**src/rtl/fib_sequence_engine.sv**
```systemverilog
// rtl/fib_sequence_engine.sv - Fibonacci table sequencer driving a memory port and an external adder
//
// Purpose: on an accepted start, fills memory from BASE_ADDR with F(0)..F(N-1).
//   For each term i it reads F(i-2) and F(i-1), presents them to an external
//   combinational adder, and writes the sum back as F(i). The run ends early
//   with a sticky overflow flag if the unsigned sum wraps.
// Optional feature: macro FIB_SEED_WRITE_EN. When defined, the engine writes
//   the seeds F(0)=0 and F(1)=1 itself. When undefined, those two words must
//   already be in memory and the engine goes straight to the term loop.
// Ports:
//   clockSignal, resetSignal     rising-edge clock, asynchronous active-low reset
//   start, termCount             run request (sampled in IDLE) and term count N
//   busy, done, overflow         run status, one-cycle completion pulse, sticky wrap flag
//   readMemorySignal,
//   writeMemorySignal, address,
//   dataToWrite, dataRead        memory master port
//   operand1, operand2,
//   outputSum                    external adder operands and its combinational sum
module fib_sequence_engine #(
  parameter int DATA_WIDTH  = 32,
  parameter int ADDR_WIDTH  = 32,
  parameter int BASE_ADDR   = 0,
  parameter int COUNT_WIDTH = 8
) (
  input  logic                   clockSignal,
  input  logic                   resetSignal,
  input  logic                   start,
  input  logic [COUNT_WIDTH-1:0] termCount,
  output logic                   busy,
  output logic                   done,
  output logic                   overflow,
  output logic                   readMemorySignal,
  output logic                   writeMemorySignal,
  output logic [ADDR_WIDTH-1:0]  address,
  output logic [DATA_WIDTH-1:0]  dataToWrite,
  input  logic [DATA_WIDTH-1:0]  dataRead,
  output logic [DATA_WIDTH-1:0]  operand1,
  output logic [DATA_WIDTH-1:0]  operand2,
  input  logic [DATA_WIDTH-1:0]  outputSum
);

  typedef enum logic [3:0] {
    S_IDLE,
    S_SEED0,
    S_SEED1,
    S_RDA,
    S_RDA_W,
    S_RDB,
    S_RDB_W,
    S_ADD,
    S_WR,
    S_FIN
  } state_t;

  localparam logic [COUNT_WIDTH-1:0] CNT_ONE = COUNT_WIDTH'(1);
  localparam logic [COUNT_WIDTH-1:0] CNT_TWO = COUNT_WIDTH'(2);

  state_t                 state_q;
  logic [COUNT_WIDTH-1:0] i_q;
  logic [COUNT_WIDTH-1:0] n_q;
  logic                   busy_q;
  logic                   done_q;
  logic                   overflow_q;
  logic                   rd_en_q;
  logic                   wr_en_q;
  logic [ADDR_WIDTH-1:0]  address_q;
  logic [DATA_WIDTH-1:0]  wdata_q;
  logic [DATA_WIDTH-1:0]  operand1_q;
  logic [DATA_WIDTH-1:0]  operand2_q;

  logic [COUNT_WIDTH-1:0] i_d;
  logic [COUNT_WIDTH-1:0] n_d;

  // Index of the term after the one being written this cycle.
  assign i_d = i_q + CNT_ONE;
  // N of 0 or 1 still produces the two seed terms, so clamp to 2.
  assign n_d = (termCount < CNT_TWO) ? CNT_TWO : termCount;

  function automatic logic [ADDR_WIDTH-1:0] term_addr(input logic [COUNT_WIDTH-1:0] idx);
    return ADDR_WIDTH'(BASE_ADDR) + ADDR_WIDTH'(idx);
  endfunction

  always_ff @(posedge clockSignal or negedge resetSignal) begin
    if (!resetSignal) begin
      state_q    <= S_IDLE;
      i_q        <= '0;
      n_q        <= '0;
      busy_q     <= 1'b0;
      done_q     <= 1'b0;
      overflow_q <= 1'b0;
      rd_en_q    <= 1'b0;
      wr_en_q    <= 1'b0;
      address_q  <= '0;
      wdata_q    <= '0;
      operand1_q <= '0;
      operand2_q <= '0;
    end else begin
      // Strobes are only held where a state re-asserts them below.
      done_q  <= 1'b0;
      rd_en_q <= 1'b0;
      wr_en_q <= 1'b0;

      case (state_q)
        S_IDLE: begin
          if (start) begin
            n_q        <= n_d;
            i_q        <= CNT_TWO;
            overflow_q <= 1'b0;
`ifdef FIB_SEED_WRITE_EN
            state_q    <= S_SEED0;
            busy_q     <= 1'b1;
            wr_en_q    <= 1'b1;
            address_q  <= term_addr('0);
            wdata_q    <= '0;
`else
            if (n_d == CNT_TWO) begin
              // Seeds are preloaded and nothing is left to compute.
              state_q <= S_FIN;
              done_q  <= 1'b1;
              busy_q  <= 1'b0;
            end else begin
              state_q   <= S_RDA;
              busy_q    <= 1'b1;
              rd_en_q   <= 1'b1;
              address_q <= term_addr('0);
            end
`endif
          end
        end

`ifdef FIB_SEED_WRITE_EN
        S_SEED0: begin
          state_q   <= S_SEED1;
          wr_en_q   <= 1'b1;
          address_q <= term_addr(CNT_ONE);
          wdata_q   <= DATA_WIDTH'(1);
        end

        S_SEED1: begin
          if (n_q == CNT_TWO) begin
            state_q <= S_FIN;
            done_q  <= 1'b1;
            busy_q  <= 1'b0;
          end else begin
            state_q   <= S_RDA;
            rd_en_q   <= 1'b1;
            address_q <= term_addr(i_q - CNT_TWO);
          end
        end
`endif

        // Each read is held for two cycles so a registered memory also works.
        S_RDA: begin
          state_q <= S_RDA_W;
          rd_en_q <= 1'b1;
        end

        S_RDA_W: begin
          operand1_q <= dataRead;
          state_q    <= S_RDB;
          rd_en_q    <= 1'b1;
          address_q  <= term_addr(i_q - CNT_ONE);
        end

        S_RDB: begin
          state_q <= S_RDB_W;
          rd_en_q <= 1'b1;
        end

        S_RDB_W: begin
          operand2_q <= dataRead;
          state_q    <= S_ADD;
        end

        S_ADD: begin
          // An unsigned sum smaller than an addend means it wrapped.
          if (outputSum < operand1_q) begin
            overflow_q <= 1'b1;
            state_q    <= S_FIN;
            done_q     <= 1'b1;
            busy_q     <= 1'b0;
          end else begin
            wdata_q   <= outputSum;
            address_q <= term_addr(i_q);
            wr_en_q   <= 1'b1;
            state_q   <= S_WR;
          end
        end

        S_WR: begin
          i_q <= i_d;
          if (i_d == n_q) begin
            state_q <= S_FIN;
            done_q  <= 1'b1;
            busy_q  <= 1'b0;
          end else begin
            state_q   <= S_RDA;
            rd_en_q   <= 1'b1;
            address_q <= term_addr(i_d - CNT_TWO);
          end
        end

        S_FIN: begin
          state_q <= S_IDLE;
        end

        default: begin
          state_q <= S_IDLE;
          busy_q  <= 1'b0;
        end
      endcase
    end
  end

  assign busy              = busy_q;
  assign done              = done_q;
  assign overflow          = overflow_q;
  assign readMemorySignal  = rd_en_q;
  assign writeMemorySignal = wr_en_q;
  assign address           = address_q;
  assign dataToWrite       = wdata_q;
  assign operand1          = operand1_q;
  assign operand2          = operand2_q;

endmodule

```
**config.mk**
```make
export PLATFORM = asap7
export DESIGN_NAME = fib_sequence_engine
export DESIGN_NICKNAME = d
export VERILOG_FILES = /design/src/rtl/fib_sequence_engine.sv
export SDC_FILE = /design/constraint.sdc
export NUM_CORES = 1
export LEC_CHECK = 0
export BUFFER_PORTS_ARGS = -buffer_cell BUFx4_ASAP7_75t_R
export CORE_UTILIZATION = 27
export CORNER = BC
export DETAILED_ROUTE_END_ITERATION = 6
export PLACE_DENSITY = 0.58
export REMOVE_ABC_BUFFERS = 1
export SKIP_CTS_REPAIR_TIMING = 1
export SKIP_LAST_GASP = 1
export SLEW_MARGIN = 20
export SYNTH_ARGS = -nofsm -noshare
export SYNTH_HDL_FRONTEND = slang
export SYNTH_SLANG_ARGS = --single-unit
```
**constraint.sdc**
```tcl
# times in ps, capacitances in fF
create_clock -name clockSignal -period 520 [get_ports clockSignal]
set_input_delay 52 -clock clockSignal [delete_from_list [all_inputs] [get_ports clockSignal]]
set_output_delay 52 -clock clockSignal [all_outputs]
set_load 5 [all_outputs]
```
**asap7_excerpts/config.mk**
```make
# Some lines of asap7/config.mk
# A value set with ?= is a default, which the design's own settings replace.
export DONT_USE_CELLS          = *x1p*_ASAP7* *xp*_ASAP7*
export DONT_USE_CELLS          += SDF* ICG*
export IO_PLACER_H             ?= M4
export IO_PLACER_V             ?= M5
export MIN_ROUTING_LAYER       ?= M2
export MIN_CLK_ROUTING_LAYER   ?= M4
export MAX_ROUTING_LAYER       ?= M7
```
**asap7_excerpts/tech.lef**
```lef
# Some lines of asap7/lef/asap7_tech_1x_201209.lef
LAYER M2
  TYPE ROUTING ;
  DIRECTION HORIZONTAL ;
  WIDTH 0.018 ;
  PITCH 0.045 0.036 ;
END M2
LAYER M3
  TYPE ROUTING ;
  DIRECTION VERTICAL ;
  PITCH 0.036 ;
  WIDTH 0.018 ;
END M3
LAYER M4
  TYPE ROUTING ;
  DIRECTION HORIZONTAL ;
  PITCH 0.048 ;
  WIDTH 0.024 ;
END M4
LAYER M5
  TYPE ROUTING ;
  DIRECTION VERTICAL ;
  PITCH 0.048 ;
  WIDTH 0.024 ;
END M5
LAYER M6
  TYPE ROUTING ;
  DIRECTION HORIZONTAL ;
  PITCH 0.064 ;
  WIDTH 0.032 ;
END M6
LAYER M7
  TYPE ROUTING ;
  DIRECTION VERTICAL ;
  PITCH 0.064 ;
  WIDTH 0.032 ;
  TYPE ROUTING ;
  DIRECTION VERTICAL ;
END M7
# Some lines of asap7/lef/asap7sc7p5t_28_R_1x_220121a.lef
SITE asap7sc7p5t
  CLASS CORE ;
  SIZE 0.054 BY 0.270 ;
END asap7sc7p5t
```
**asap7_excerpts/setRC.tcl**
```tcl
# Some lines of asap7/setRC.tcl
# kohm/um and fF/um, for estimates until the routed wires are extracted.
set_layer_rc -layer M2 -resistance 4.62311E-02 -capacitance 1.84542E-01
set_layer_rc -layer M3 -resistance 3.63251E-02 -capacitance 1.53955E-01
set_layer_rc -layer M4 -resistance 2.03083E-02 -capacitance 1.89434E-01
set_layer_rc -layer M5 -resistance 1.93005E-02 -capacitance 1.71593E-01
set_layer_rc -layer M6 -resistance 1.18619E-02 -capacitance 1.76146E-01
set_layer_rc -layer M7 -resistance 1.25311E-02 -capacitance 1.47030E-01
set_wire_rc -signal -resistance 3.23151E-02 -capacitance 1.73323E-01
set_wire_rc -clock -resistance 5.13971E-02 -capacitance 1.44549E-01
```
**asap7_excerpts/cells.lib**
```liberty
/* An excerpt, not the whole library; the values are those that the flow read. It holds, for a
   selection of cell families, the type with the most total area after synthesis (run 1). Some cells
   of the worst setup path after synthesis (run 1) are included. Some of that path's arcs have their
   delay table, in full. All files have the units and conditions of the first. Everything else is
   left out. */
/* asap7/lib/NLDM/asap7sc7p5t_AO_RVT_FF_nldm_211120.lib.gz */
library (asap7sc7p5t_AO_RVT_FF_nldm_211120) {
  delay_model : table_lookup;
  capacitive_load_unit (1,ff);
  leakage_power_unit : "1pW";
  time_unit : "1ps";
  voltage_unit : "1V";
  input_threshold_pct_fall : 50;
  input_threshold_pct_rise : 50;
  nom_temperature : 0;
  nom_voltage : 0.77;
  output_threshold_pct_fall : 50;
  output_threshold_pct_rise : 50;
  slew_lower_threshold_pct_fall : 10;
  slew_lower_threshold_pct_rise : 10;
  slew_upper_threshold_pct_fall : 90;
  slew_upper_threshold_pct_rise : 90;
  operating_conditions (PVT_0P77V_0C) {
    process : 1;
    temperature : 0;
    voltage : 0.77;
  }
  cell (AO21x1_ASAP7_75t_R) {
    area : 0.08748;
    leakage_power () {
      value : 82.0151;
    }
    pin (Y) {
      direction : output;
      function : "(A1 * A2) + (B)";
    }
    pin (A1) {
      direction : input;
      capacitance : 0.620008;
    }
    pin (A2) {
      direction : input;
      capacitance : 0.634173;
    }
    pin (B) {
      direction : input;
      capacitance : 0.634463;
    }
  }
}
/* asap7/lib/NLDM/asap7sc7p5t_INVBUF_RVT_FF_nldm_220122.lib.gz */
library (asap7sc7p5t_INVBUF_RVT_FF_nldm_211120) {
  cell (INVx1_ASAP7_75t_R) {
    area : 0.04374;
    leakage_power () {
      value : 32.6162;
    }
    pin (Y) {
      direction : output;
      function : "!A";
    }
    pin (A) {
      direction : input;
      capacitance : 0.683716;
    }
  }
}
/* asap7/lib/NLDM/asap7sc7p5t_SIMPLE_RVT_FF_nldm_211120.lib.gz */
library (asap7sc7p5t_SIMPLE_RVT_FF_nldm_250407) {
  lu_table_template (delay_template_7x7) {
    variable_1 : input_net_transition;
    variable_2 : total_output_net_capacitance;
  }
  cell (AND5x1_ASAP7_75t_R) {
    area : 0.11664;
    pin (Y) {
      direction : output;
      function : "(A * B * C * D * E)";
      timing () {
        related_pin : "C";
        timing_sense : positive_unate;
        timing_type : combinational;
        cell_rise (delay_template_7x7) {
          index_1 ("5, 10, 20, 40, 80, 160, 320");
          index_2 ("5.76, 11.52, 23.04, 46.08, 92.16, 184.32, 368.64");
          values ( \
            "42.0192, 57.9313, 88.3999, 148.833, 269.489, 510.75, 993.306", \
            "42.8791, 58.7997, 89.2705, 149.676, 270.37, 511.614, 994.171", \
            "44.4403, 60.3535, 90.8422, 151.249, 271.946, 513.191, 995.749", \
            "47.2935, 63.2605, 93.7601, 154.182, 274.875, 516.116, 998.684", \
            "51.4765, 67.6837, 98.357, 158.784, 279.461, 520.728, 1003.24", \
            "57.4804, 73.706, 104.501, 165.255, 285.93, 527.17, 1009.67", \
            "65.9414, 82.4223, 113.256, 173.961, 295.052, 536.36, 1018.71" \
          );
        }
      }
    }
    pin (A) {
      direction : input;
      capacitance : 0.565781;
    }
    pin (B) {
      direction : input;
      capacitance : 0.521039;
    }
    pin (C) {
      direction : input;
      capacitance : 0.519626;
    }
    pin (D) {
      direction : input;
      capacitance : 0.519304;
    }
    pin (E) {
      direction : input;
      capacitance : 0.560405;
    }
  }
  cell (NAND3x1_ASAP7_75t_R) {
    area : 0.16038;
    pin (Y) {
      direction : output;
      function : "(!A) + (!B) + (!C)";
      timing () {
        related_pin : "C";
        timing_sense : negative_unate;
        timing_type : combinational;
        cell_rise (delay_template_7x7) {
          index_1 ("5, 10, 20, 40, 80, 160, 320");
          index_2 ("0.72, 1.44, 2.88, 5.76, 11.52, 23.04, 46.08");
          values ( \
            "10.8829, 12.9302, 16.903, 24.6576, 39.9629, 70.4308, 131.238", \
            "12.5021, 14.5585, 18.5541, 26.3416, 41.675, 72.1383, 132.94", \
            "15.8824, 17.9823, 21.9882, 29.7872, 45.1398, 75.6338, 136.461", \
            "21.3146, 23.981, 28.7165, 36.8085, 52.1741, 82.6925, 143.536", \
            "29.3303, 32.8168, 38.9206, 49.321, 66.3438, 96.8911, 157.764", \
            "41.6878, 46.1812, 53.8823, 67.5979, 89.7058, 125.17, 186.273", \
            "61.5529, 67.1252, 77.2317, 94.8229, 123.673, 170.141, 242.451" \
          );
        }
      }
    }
    pin (A) {
      direction : input;
      capacitance : 1.42068;
    }
    pin (B) {
      direction : input;
      capacitance : 1.38196;
    }
    pin (C) {
      direction : input;
      capacitance : 1.33341;
    }
  }
  cell (NOR2x1_ASAP7_75t_R) {
    area : 0.08748;
    cell_leakage_power : 45.8729;
    leakage_power () {
      value : 45.8729;
    }
    pin (Y) {
      direction : output;
      function : "(!A * !B)";
    }
    pin (A) {
      direction : input;
      capacitance : 1.08944;
    }
    pin (B) {
      direction : input;
      capacitance : 1.10419;
    }
  }
  cell (XOR2x2_ASAP7_75t_R) {
    area : 0.16038;
    cell_leakage_power : 157.72;
    leakage_power () {
      value : 157.72;
    }
    pin (Y) {
      direction : output;
      function : "(A * !B) + (!A * B)";
    }
    pin (A) {
      direction : input;
      capacitance : 0.995826;
    }
    pin (B) {
      direction : input;
      capacitance : 1.08174;
    }
  }
}
/* asap7/lib/NLDM/asap7sc7p5t_SEQ_RVT_FF_nldm_220123.lib */
library (asap7sc7p5t_SEQ_RVT_FF_nldm_220123) {
  cell (DFFASRHQNx1_ASAP7_75t_R) {
    area : 0.37908;
    leakage_power () {
      value : 190.671;
    }
    pin (QN) {
      direction : output;
      function : "IQN";
    }
    pin (CLK) {
      direction : input;
      capacitance : 0.503152;
    }
    pin (D) {
      direction : input;
      capacitance : 0.623429;
    }
    pin (RESETN) {
      direction : input;
      capacitance : 0.802909;
    }
    pin (SETN) {
      direction : input;
      capacitance : 1.16446;
    }
    ff (IQN,IQNN) {
      clear : "!SETN";
      clocked_on : "CLK";
      next_state : "!D";
      preset : "!RESETN";
    }
  }
}
```
# Word level (Yosys, flattened, before mapping)
# Cells that the tools add are included.
op_classes:
  n_addsub: 3
  magnitude_cmp: 2
  n_eq_ne: 15
  mux: 31
  bitwise: 2
  n_reduce_logical: 12
ops:
  columns: ["cell", "n"]
  rows:
  - ["two-way mux 32 bit", 4]
  - ["case mux 32 bit (4 select lines)", 1]
  - ["< comparator 32 bit", 1]
  - ["case mux 4 bit (7 select lines)", 1]
  - ["equality test 4 x 3 -> 1 bit, second input constant", 4]
  - ["two-way mux 8 bit", 2]
  - ["case mux 8 bit (2 select lines)", 1]
  - ["two-way mux 1 bit", 15]
  - ["two-way mux 4 bit", 3]
  - ["!= test 2 bit, second input constant", 6]
  - ["adder 8 x 1 -> 8 bit, second input constant", 1]
  - ["equality test 4 bit, second input constant", 2]
  - ["equality test 8 x 2 -> 1 bit, second input constant", 1]
  - ["equality test 8 bit", 1]
  - ["< comparator 8 x 2 -> 1 bit, second input constant", 1]
  - ["subtractor 8 x 1 -> 8 bit, second input constant", 1]
  - ["subtractor 8 x 2 -> 8 bit, second input constant", 1]
  - ["case mux 1 bit (3 select lines)", 2]
  - ["AND reduction 2 bit", 3]
  - ["AND reduction 5 bit", 1]
  - ["OR reduction 5 bit", 1]
  - ["equality test 4 x 2 -> 1 bit, second input constant", 1]
  - ["logical NOT 4 bit", 1]
  - ["case mux 1 bit (4 select lines)", 1]
  - ["7 further kinds", 9]
word_totals:
  ff_bits: 153
  inputBits: 75
  wordCells: 77

# Longest topological paths before layout
# Gate-level depths: netlist (run 1).
logic_depth:
  depth_word: 6
  depth_mapped: 10
  depth_no_buf: 8

# Worst setup path before layout (run 1)
# No wires, ideal clock.
synth_path:
  path_kind: "register to register"
  startpoint: "reg operand1_q[15], in the netlist operand1[15]"
  endpoint: "reg address_q[2], in the netlist address[2]"
  setup_ps: 14.7
  t_arrival_ps: 253.9
  required_ps: 505.3
  path_slack_ps: 251.4
  stages_incl_launch_ff: 10
  path_buffers: 1
  period_less_slack_ps: 268.6
  path_cell_list: "DFFASRHQNx1 XOR2x2 AND5x1 AND4x1 AND5x1 AOI22x1 NAND3x1 BUFx2 AO21x1 OA21x2"
synth_between:
  elab_chain_len: 3
synth_rtl:
  columns: ["item", "line", "text"]
  rows:
  - ["start: declaration", "68", "logic [DATA_WIDTH-1:0] operand1_q;"]
  - ["start signal: assignment", "159", "operand1_q <= dataRead;"]
  - ["< comparator 32 bit", "177", "if (outputSum < operand1_q) begin"]
  - ["!= test 2 bit (no line)", null, null]
  - ["AND reduction 5 bit (no line)", null, null]
  - ["end signal: assignment", "162", "address_q <= term_addr(i_q - CNT_ONE);"]
  - ["end signal: assignment", "184", "address_q <= term_addr(i_q);"]
  - ["end signal: assignment", "199", "address_q <= term_addr(i_d - CNT_TWO);"]
  - ["end: declaration", "66", "logic [ADDR_WIDTH-1:0] address_q;"]
# Every way passes these cells.
# A chain may end at the register's enable or synchronous reset.

# Final worst setup path (run 1)
layout_path:
  startpoint: "reg operand1_q[15], in the netlist operand1[15]"
  endpoint: "reg wdata_q[0], in the netlist dataToWrite[0]"
layout_between:
  elab_chain_len: 3
layout_rtl:
  columns: ["item", "line", "text"]
  rows:
  - ["< comparator 32 bit", "177", null]
  - ["inverter 1 bit (no line)", null, null]
  - ["AND reduction 2 bit (no line)", null, null]
  - ["end signal: assignment", "183", "wdata_q <= outputSum;"]
  - ["end: declaration", "67", "logic [DATA_WIDTH-1:0] wdata_q;"]
# Every way passes these cells.

# Use of the excerpt's cells after synthesis (run 1)
synth_cells_by_type:
  columns: ["lib_cell", "n", "total_area_um2"]
  rows:
  - ["DFFASRHQNx1", 129, 48.901]
  - ["AO21x1", 124, 10.848]
  - ["NOR2x1", 75, 6.561]
  - ["INVx1", 125, 5.468]
  - ["XOR2x2", 30, 4.811]
  - ["NAND3x1", 4, 0.642]
  - ["AND5x1", 3, 0.350]
  - ["types not in the excerpt (39)", 258, 25.748]
  - ["total", 748, 103.328]

# Slew, load and delay along the worst setup path after synthesis (run 1)
# No wires, ideal clock.
synth_path_start:
  path_kind: "register to register"
  launch_clk_at_ps: 0.0
synth_arcs:
  columns: ["lib_cell", "pins", "edge_in_out", "input_transition_ps", "fanout", "output_load_fF", "arc_delay_ps"]
  rows:
  - ["DFFASRHQNx1", "CLK to QN", "rise to fall", 0.0, 5, 3.92, 48.7]
  - ["XOR2x2", "A to Y", "fall to rise", 31.8, 2, 1.17, 29.3]
  - ["AND5x1", "C to Y", "rise to rise", 8.5, 2, 1.10, 29.7]
  - ["AND4x1", "C to Y", "rise to rise", 14.5, 1, 0.56, 22.0]
  - ["AND5x1", "E to Y", "rise to rise", 9.5, 1, 1.23, 31.3]
  - ["AOI22x1", "B2 to Y", "rise to fall", 15.3, 2, 1.92, 12.9]
  - ["NAND3x1", "C to Y", "fall to rise", 17.7, 3, 3.11, 21.8]
  - ["BUFx2", "A to Y", "rise to rise", 29.6, 10, 7.72, 28.0]
  - ["AO21x1", "A1 to Y", "rise to rise", 26.1, 1, 0.64, 15.0]
  - ["OA21x2", "B to Y", "rise to rise", 7.7, 1, 0.62, 15.3]
synth_path_end:
  t_arrival_ps: 253.9
  required_ps: 505.3
  path_slack_ps: 251.4

==> qor.yml, run 1 <==
cp.required_ps: 568
fmax_mhz: 2720
drt_iter0_drc: 189
core_area_um2: 379
drt-pass1-iter-count: 4
holdPathStages: 2
min_from: "termCount[3]"
hold_slack_ps: 5.38
timing.slew.headroom_pct: 25.9
rows: 72
n_antenna_cell: 0
clock_skew_ps: 4.75
avgSynthCellArea_um2: 0.138
pin_count: 208
synth-seq-cells: 129
endpoint_kind: "flip-flop"
cts.clk_slew.worst_paths_ps: 13
grt_pass1_vias: 6912
synthDistinctLibCells: 46
crit_type: "flip-flop to flip-flop"
clk_latency_ps: 65
synth_area_um2: 103
r2r_slack_ps: 152
final.min_clock_period_ps: 368
wl_per_cell_um: 2.05
drc: 0
setup_viol_count_final: 0
die_h_um: 21.6
fin_setup_tns_ps: 0
wl_um: 2470
drv_cap: 0
gp_congestion: 0.551
final_nets: 1120
grt_overflow: 0
ys.flop_type: "DFFASRHQNx1"
vias: 7341
area_growth_pct: 30.6
final_layout_size_suffix_gt1_share_pct: 34.1
status: "completed"
clock_tree.root_cell: "BUFx4"
whs_endpoint: "n_q[3]"
yosysWarningCount: 1
worst_pin_slew_ps: 237
rsz0062_at_grt: "no"
synth_top_area_share_pct: 47.3
grtUsageTotal_pct: 6.59
synth_area_leaders: "DFFASRHQNx1 47%, AO21x1 10%, NOR2x1 6.3%"
seq_area_frac_synth_pct: 47.3
grt_max_degree: 72
hp-class: "input port to flip-flop"
total_power_mw: 2.59
portBuffers: 183
synth_common_cells: "129 x DFFASRHQNx1, 125 x INVx1, 124 x AO21x1"
power.density_mw_per_mm2: 19200
hpwl_um: 1880
yosysTopAreaCell: "DFFASRHQNx1"
cts_sinks: 129
async_reset_ff_share_pct: 100
grt_pass1_wl_um: 3730
drv_slew: 0
vias_per_cell: 6.11
synthCells: 748
reg2reg_depth: 8
dieArea_um2: 465
timing.final.hold_violations: 0
cp_max_fo: 34
drtAntennaViolNets: 0
fin_crit_sh_pct: 70.8
crit_arrival_ps: 416
htree_levels: 4
leakagePower_nw: 68.8
r2r-end: "dataToWrite[0]"
clk_path_buf_depth: 2
cts_buffers: 17
synth_most_common_cell: "DFFASRHQNx1"
fp.dieW_um: 21.6
initial_core_util_pct: 27.3
r2r_start: "operand1[15]"
ir_worst_vdd_uv: 3640
startpoint_type: "flip-flop"
cts_tree: "done"
placed cells by master (no fill, tap or decap), types with 8 or more instances in the layout:
cell	netlist	final
TIELOx1	1	24
DFFASRHQNx1	129	129
OA21x2	18	18
OR2x2	8	8
AND2x2	41	41
INVx1	125	125
NAND2x1	13	13
BUFx4	1	184
BUFx12	0	8
AO21x1	124	124
AOI21x1	14	14
OA211x2	15	15
NOR2x1	75	75
BUFx10	0	16
TIEHIx1	1	129
AND3x1	19	17
XOR2x2	30	30
logic make-up (layout without fill, tap and decap cells):
family | after synthesis | in the layout | share of synthesized area [%]
simple gates | 189 | 189 | 17.0
flops | 129 | 129 | 47.3
compound gates | 200 | 200 | 19.4
xor+xnor | 35 | 35 | 5.45
fa+ha+maj | 6 | 6 | 0.762
other cells | 2 | 153 | 0.0847
buf+inv | 187 | 346 | 10.1
cell type report:
class / count / area (um^2)
clock buffer: 29 / 5.73
clock inverter: 3 / 0.292
multi-input combinational: 430 / 44.0
inverter: 126 / 5.53
sequential: 129 / 48.9
timing repair buffer: 188 / 19.6
tie: 153 / 6.69
fill: 1868 / 244
tap: 144 / 4.20
critical path, cell delays in order (launching register included):
cell,delay [ps]
DFFASRHQNx1,54
XOR2x2,30
AND5x1,31
AND4x1,24
AND5x1,32
AOI22x1,13
AO21x2,53
INVx2,60
OA21x2,30
layer usage:
layer  vias to the layer above  GRT usage (%)  wire length (um)
M1                        2826              -                 -
M2                        3988           13.4               914
M3                         380           12.4              1130
M4                         147           3.95               270
M5                           0           2.93               153
M6                           0              0                 0
M7                           -              0                 0
registers in the layout (all words and copies together), names as in the netlist:
| signal | cells |
|---|---|
| address | 8 |
| busy | 1 |
| dataToWrite | 32 |
| done | 1 |
| i_q | 8 |
| n_q | 8 |
| operand1 | 32 |
| operand2 | 32 |
| overflow | 1 |
| readMemorySignal | 1 |
| state_q | 4 |
| writeMemorySignal | 1 |
per-stage QoR:
step / instance area (um^2) / setup WS (ps) / utilization (%) / instances
4_1_cts: 134 / 159 / 35.4 / 1199
6_report: 135 / 152 / 35.6 / 1202
3_5_place_dp: 128 / 148 / 33.8 / 1167
5_1_grt: 135 / 138 / 35.6 / 1202
2_1_floorplan: 105 / 194 / - / 838
3_3_place_gp: 128 / 148 / 33.8 / 1167
worst max-delay path by stage:
stage	start	end	slack, ps	cells after the start
floorplan	state_q[2]	operand1[0]	194	4
global placement	outputSum[15]	dataToWrite[0]	148	9
detailed placement	outputSum[15]	dataToWrite[0]	148	9
CTS	operand1[15]	dataToWrite[0]	159	8
global route	operand1[15]	dataToWrite[0]	138	8
finish	operand1[15]	dataToWrite[0]	152	8
report_power, final:
part	switching (mW)	internal (mW)	total [mW]
Sequential	0.162	0.595	0.757
Combinational	0.670	0.697	1.37
Clock	0.159	0.310	0.470
Total	0.991	1.60	2.59
Power figures use the tool's default switching activity.
==> inputs of run 2 (changes only) <==
--- a/config.mk
+++ b/config.mk
@@ -9,7 +9,7 @@
 export CORE_UTILIZATION = 27
 export CORNER = BC
 export DETAILED_ROUTE_END_ITERATION = 6
-export PLACE_DENSITY = 0.58
+export PLACE_DENSITY = 0.59
 export REMOVE_ABC_BUFFERS = 1
 export SKIP_CTS_REPAIR_TIMING = 1
 export SKIP_LAST_GASP = 1
==> constraint.sdc (replaced) <==
# times in ps, capacitances in fF
create_clock -name clockSignal -period 315 [get_ports clockSignal]
set_input_delay 31.5 -clock clockSignal [delete_from_list [all_inputs] [get_ports clockSignal]]
set_output_delay 31.5 -clock clockSignal [all_outputs]
set_load 5 [all_outputs]
==> qor.yml, run 2 (synthesized netlist as in run 1, its figures left out) <==
status: "completed"
setup_viol_count_final: 0  # unchanged
timing.final.hold_violations: 0  # unchanged
crit_arrival_ps: 331  # -85 ps
drc: 0  # unchanged
grt_overflow: 0  # unchanged
drt-pass1-iter-count: 4  # unchanged
critPathTopFamily: "simple AND/OR/NAND/NOR gates"
internal-power_mw: 2.62  # +63%
r2r_start: "operand1[31]"
reg2reg_depth: 9  # +1
drv_cap: 0  # unchanged
worst_pin_slew_ps: 204  # -33.2 ps
final_cell_mix: "184 x BUFx4, 142 x BUFx2, 129 x DFFASRHQNx1, 129 x TIEHIx1, 125 x INVx1"
endpoint_kind: "flip-flop"
area_growth_pct: 41.3
gp_congestion: 0.546  # -0.98%
hpwl_um: 2000  # +6.5%
clk_path_buf_depth: 2  # unchanged
hp-class: "input port to flip-flop"
cts.clk_slew.worst_paths_ps: 11  # -2 ps
n_antenna_cell: 0  # unchanged
timing.slew.headroom_pct: 36.2  # +10 points
vias: 8029  # +9.4%
leakagePower_nw: 75.8  # +10%
whs_endpoint: "dataToWrite[19]"
final_layout_size_suffix_gt1_share_pct: 42.7  # +8.6 points
cp_max_fo: 12  # -65%
p_seq_share_pct: 28.8  # -0.4 points
comb_power_share_pct: 54.5  # +1.8 points
dieArea_um2: 465  # unchanged
slowest_delay_ps: 53  # -7 ps
cts_buffers: 17  # unchanged
fmax_mhz: 3520  # +30%
m3_length_um: 1260  # +12%
r2r_slack_ps: 31  # -121 ps
holdPathStages: 3  # +1
worstPathCellList: "XOR2x2 > AND4x1 > AND3x1 > AND5x1 > AOI22x1 > AO21x2 > INVx2 > BUFx3 > AO21x1"
cp.required_ps: 362  # -206 ps
core_area_um2: 379  # unchanged
fp.dieW_um: 21.6  # unchanged
grt_pass1_wl_um: 3820  # +2.5%
switching_share_pct: 38.8  # +0.62 points
pin_count: 208  # unchanged
final_nets: 1279  # +14%
cp_slowest_cell: "DFFASRHQNx1"
clock_skew_ps: 4.32  # -0.428 ps
place_area_um2: 130  # +1.5%
wl_um: 2630  # +6.3%
design_area_um2: 146  # +8.2%
final.min_clock_period_ps: 284  # -84.2 ps
vias_per_cell: 5.90  # -3.4%
portBuffers: 183  # unchanged
drv_slew: 0  # unchanged
drt_iter0_drc: 177  # -6.3%
r2r-end: "dataToWrite[18]"
setup_slack_ps: 30.9  # -121 ps
die_h_um: 21.6  # unchanged
cts_sinks: 129  # unchanged
clk_latency_ps: 64  # about the same
ir_worst_vdd_uv: 5230  # +44%
htree_levels: 4  # unchanged
layout.cells.most_common: "BUFx4"
initial_core_util_pct: 27.3  # unchanged
cp_num_buf_inv: 2  # +1
drtAntennaViolNets: 0  # unchanged
final_util_pct: 38.5  # +2.9 points
min_from: "outputSum[19]"
cts_tree: "done"
fin_crit_sh_pct: 90.2  # +19 points
wl_m2_um: 1000  # +9.5%
clock_tree.root_cell: "BUFx4"
crit_type: "flip-flop to flip-flop"
wl_per_cell_um: 1.93  # -6.1%
m4_length_um: 232  # -14%
power.density_mw_per_mm2: 29300  # +52%
rsz0062_at_grt: "no"
startpoint_type: "flip-flop"
pwr-share-clk_pct: 16.7  # -1.4 points
grt_max_degree: 74  # +2.8%
place_ws_ps: 29.1  # -119 ps
grt_pass1_vias: 7006  # +1.4%
p_sw_mw: 1.66  # +68%
grtUsageTotal_pct: 6.74  # +0.14 points
rows: 72  # unchanged
-- run 2: cell count changes in the layout (fill, tap and decap cells not counted), sizes merged --
| cell | before | now |
|---|---|---|
| BUF | 217 | 373 |
| INV | 129 | 132 |
-- run 2: power by group through the flow --
stage	sequential [mW]	combinational, mW	clock, mW
2_1_floorplan	1.22	1.67	0
3_3_place_gp	1.25	2.30	0
3_5_place_dp	1.25	2.31	0
4_1_cts	1.24	2.31	0.725
5_1_grt	1.26	2.43	0.746
6_report	1.23	2.33	0.714
-- run 2: worst max path at each step --
| stage | start | to | slack (ps) | cells past startpoint |
|---|---|---|---|---|
| 2_1_floorplan | state_q[2] | operand1[0] | -11 | 4 |
| 3_3_place_gp | operand1[31] | address[1] | 33 | 9 |
| 3_5_place_dp | operand1[31] | address[5] | 29 | 9 |
| 4_1_cts | operand1[31] | address[5] | 26 | 9 |
| 5_1_grt | operand1[31] | address[6] | 15 | 9 |
| 6_report | operand1[31] | dataToWrite[18] | 31 | 9 |
-- run 2: area by class of cell --
cell class	instances	area, um^2
fill	1851	233
tie	153	6.69
clock buffer	26	5.06
clock inverter	6	0.481
inverter	126	5.53
multi-input combinational	430	44.0
timing repair buffer	347	31.1
tap	144	4.20
sequential	129	48.9
-- run 2: worst min-delay path: cells and delay by family --
| family | cells | cell delay [ps] |
|---|---|---|
| compound gates | 1 | 16 |
| buf+inv | 2 | 30 |
-- run 2: metal layers --
layer	vias up	part of all wire, %	GRT usage [%]
M1	3143	-	-
M2	4295	38	14.3
M3	440	48	12.8
M4	151	8.8	3.37
M5	0	4.9	2.81
M6	0	0	0
M7	-	0	0
-- run 2: stage by stage --
step / std cells / TNS (ps) / power, mW / hold slack [ps]
after floorplan: 838 / -215 / 2.89 / 14.6
after global placement: 1187 / 0 / 3.54 / 39.6
after detailed placement: 1187 / 0 / 3.55 / 39.6
after CTS: 1219 / 0 / 4.27 / -16.4
after global routing: 1361 / 0 / 4.43 / 0.314
final: 1361 / 0 / 4.28 / 4.60
==> inputs of run 3 (changes only) <==
--- a/config.mk
+++ b/config.mk
@@ -5,7 +5,7 @@
 export SDC_FILE = /design/constraint.sdc
 export NUM_CORES = 1
 export LEC_CHECK = 0
-export BUFFER_PORTS_ARGS = -buffer_cell BUFx4_ASAP7_75t_R
+export BUFFER_PORTS_ARGS = -buffer_cell BUFx3_ASAP7_75t_R
 export CORE_UTILIZATION = 27
 export CORNER = BC
 export DETAILED_ROUTE_END_ITERATION = 6
==> qor.yml, run 3 (synthesized netlist as in run 1, its figures left out) <==
fillers: 1890  # +2.1%
drtAntennaViolNets: 0  # unchanged
place_ws_ps: 28.0  # -1.14 ps
dieArea_um2: 465  # unchanged
rsz0062_at_grt: "no"
holdPathStages: 4  # +1
total_power_mw: 4.24  # -1.0%
fmax_mhz: 3370  # -4.3%
final.min_clock_period_ps: 297  # +12.7 ps
regArea_um2: 48.9  # unchanged
grt_overflow: 0  # unchanged
wl_um: 2630  # +0.30%
cp_max_fo: 13  # +1
initial_core_util_pct: 27.3  # unchanged
die_h_um: 21.6  # unchanged
status: "completed"
drt-pass1-iter-count: 4  # unchanged
pwr-share-clk_pct: 16.5  # -0.2 points
hp-class: "input port to flip-flop"
hold_slack_ps: 4.62  # +0.0190 ps
cts_tree: "done"
r2r_start: "operand1[12]"
timing.final.hold_violations: 0  # unchanged
core_area_um2: 379  # unchanged
wl_per_cell_um: 1.92  # -0.72%
grt_pass1_vias: 7146  # +2.0%
vias: 8107  # +0.97%
crit_type: "flip-flop to flip-flop"
design_area_um2: 144  # -1.1%
power.density_mw_per_mm2: 29400  # +0.14%
endpoint_kind: "flip-flop"
n_antenna_cell: 0  # unchanged
clock_skew_ps: 4.39  # +0.0707 ps
cts.clk_slew.worst_paths_ps: 11  # about the same
final_cell_mix: "200 x BUFx3, 155 x BUFx2, 129 x DFFASRHQNx1, 129 x TIEHIx1, 125 x INVx1"
portBuffers: 183  # unchanged
gp_congestion: 0.548  # +0.40%
fin_setup_tns_ps: 0  # unchanged
clock_tree.root_cell: "BUFx4"
internal-power_mw: 2.54  # -3.0%
placed_cells: 1188  # +0.084%
p_sw_mw: 1.70  # +2.1%
cts_sinks: 129  # unchanged
ir_worst_vdd_uv: 5880  # +12%
setup_viol_count_final: 0  # unchanged
fp.dieW_um: 21.6  # unchanged
pin_count: 208  # unchanged
place_area_um2: 128  # -1.8%
switching_share_pct: 40.0  # +1.2 points
r2r_slack_ps: 18  # -13 ps
stdcell_count: 1375  # +1.0%
grt_max_degree: 55  # -26%
setup_slack_ps: 18.2  # -12.7 ps
multi_input_area_um2: 44.0  # unchanged
whs_endpoint: "operand1[22]"
vias_per_cell: 5.90  # about the same
final_layout_size_suffix_gt1_share_pct: 43.4  # +0.65 points
clk_latency_ps: 64  # about the same
r2r-end: "dataToWrite[24]"
hpwl_um: 1990  # -0.77%
drv_cap: 0  # unchanged
comb_power_share_pct: 54.4  # about the same
worst_pin_slew_ps: 134  # -70.0 ps
p_seq_share_pct: 29.1  # +0.3 points
leakagePower_nw: 75.1  # -1.0%
crit_arrival_ps: 345  # +14 ps
final_util_pct: 38.1  # -0.44 points
drc: 0  # unchanged
min_from: "dataRead[22]"
htree_levels: 4  # unchanged
reg2reg_depth: 10  # +1
drt_iter0_drc: 158  # -11%
fin_crit_sh_pct: 94.2  # +4.0 points
cp.required_ps: 363  # +2 ps
area_growth_pct: 39.7
layout.cells.most_common: "BUFx3"
rows: 72  # unchanged
cts_buffers: 17  # unchanged
grt_pass1_wl_um: 3860  # +0.89%
clk_path_buf_depth: 2  # unchanged
final_nets: 1293  # +1.1%
startpoint_type: "flip-flop"
drv_slew: 0  # unchanged
grtUsageTotal_pct: 6.75  # +0.011 points
timing.slew.headroom_pct: 58.1  # +22 points
[run 3: cell types whose count changed in the layout (fill, tap and decap cells not counted), sizes merged]
| cell | delta |
|---|---|
| BUF | +10 |
| INV | +4 |
[run 3: power by group through the flow]
stage	Clock, mW	Combinational (mW)	Sequential (mW)
final	0.698	2.31	1.23
after global routing	0.730	2.40	1.25
after CTS	0.709	2.26	1.23
after detailed placement	0	2.25	1.24
after global placement	0	2.25	1.24
after floorplan	0	1.67	1.22
[run 3: worst max path at each step]
stage                                 end  cells after the start         start  slack, ps
after floorplan               operand1[0]                      4    state_q[2]        -11
after global placement    dataToWrite[15]                      9  operand1[31]         33
after detailed placement  dataToWrite[12]                      9  operand1[12]         28
after CTS                 dataToWrite[17]                      9  operand1[12]         24
after global routing      dataToWrite[24]                     10  operand1[12]          5
final                     dataToWrite[24]                     10  operand1[12]         18
[run 3: critical path, stage by stage, from the launching register on]
cell and delay, ps:
DFFASRHQNx1 51, XOR2x2 28, AND5x1 33, AND4x1 24, AND5x1 32, AOI22x1 14, AO21x2 25, INVx2 21
BUFx6f 22, AO21x1 16, BUFx2 12
[run 3: area by class of cell]
class | instances | area share (%)
tap | 144 | 2.91
timing repair buffer | 361 | 20.6
inverter | 126 | 3.83
multi-input combinational | 430 | 30.5
tie | 153 | 4.64
sequential | 129 | 33.9
clock inverter | 10 | 0.596
clock buffer | 22 | 3.10
[run 3: per-layer routing]
| metal | wire length [um] | GRT usage [%] | vias up |
|---|---|---|---|
| M2 | 1020 | 14.5 | 4410 |
| M3 | 1270 | 12.8 | 394 |
| M7 | 0 | 0 | - |
| M6 | 0 | 0 | 0 |
| M5 | 127 | 2.83 | 0 |
| M4 | 215 | 3.27 | 131 |
| M1 | - | - | 3172 |
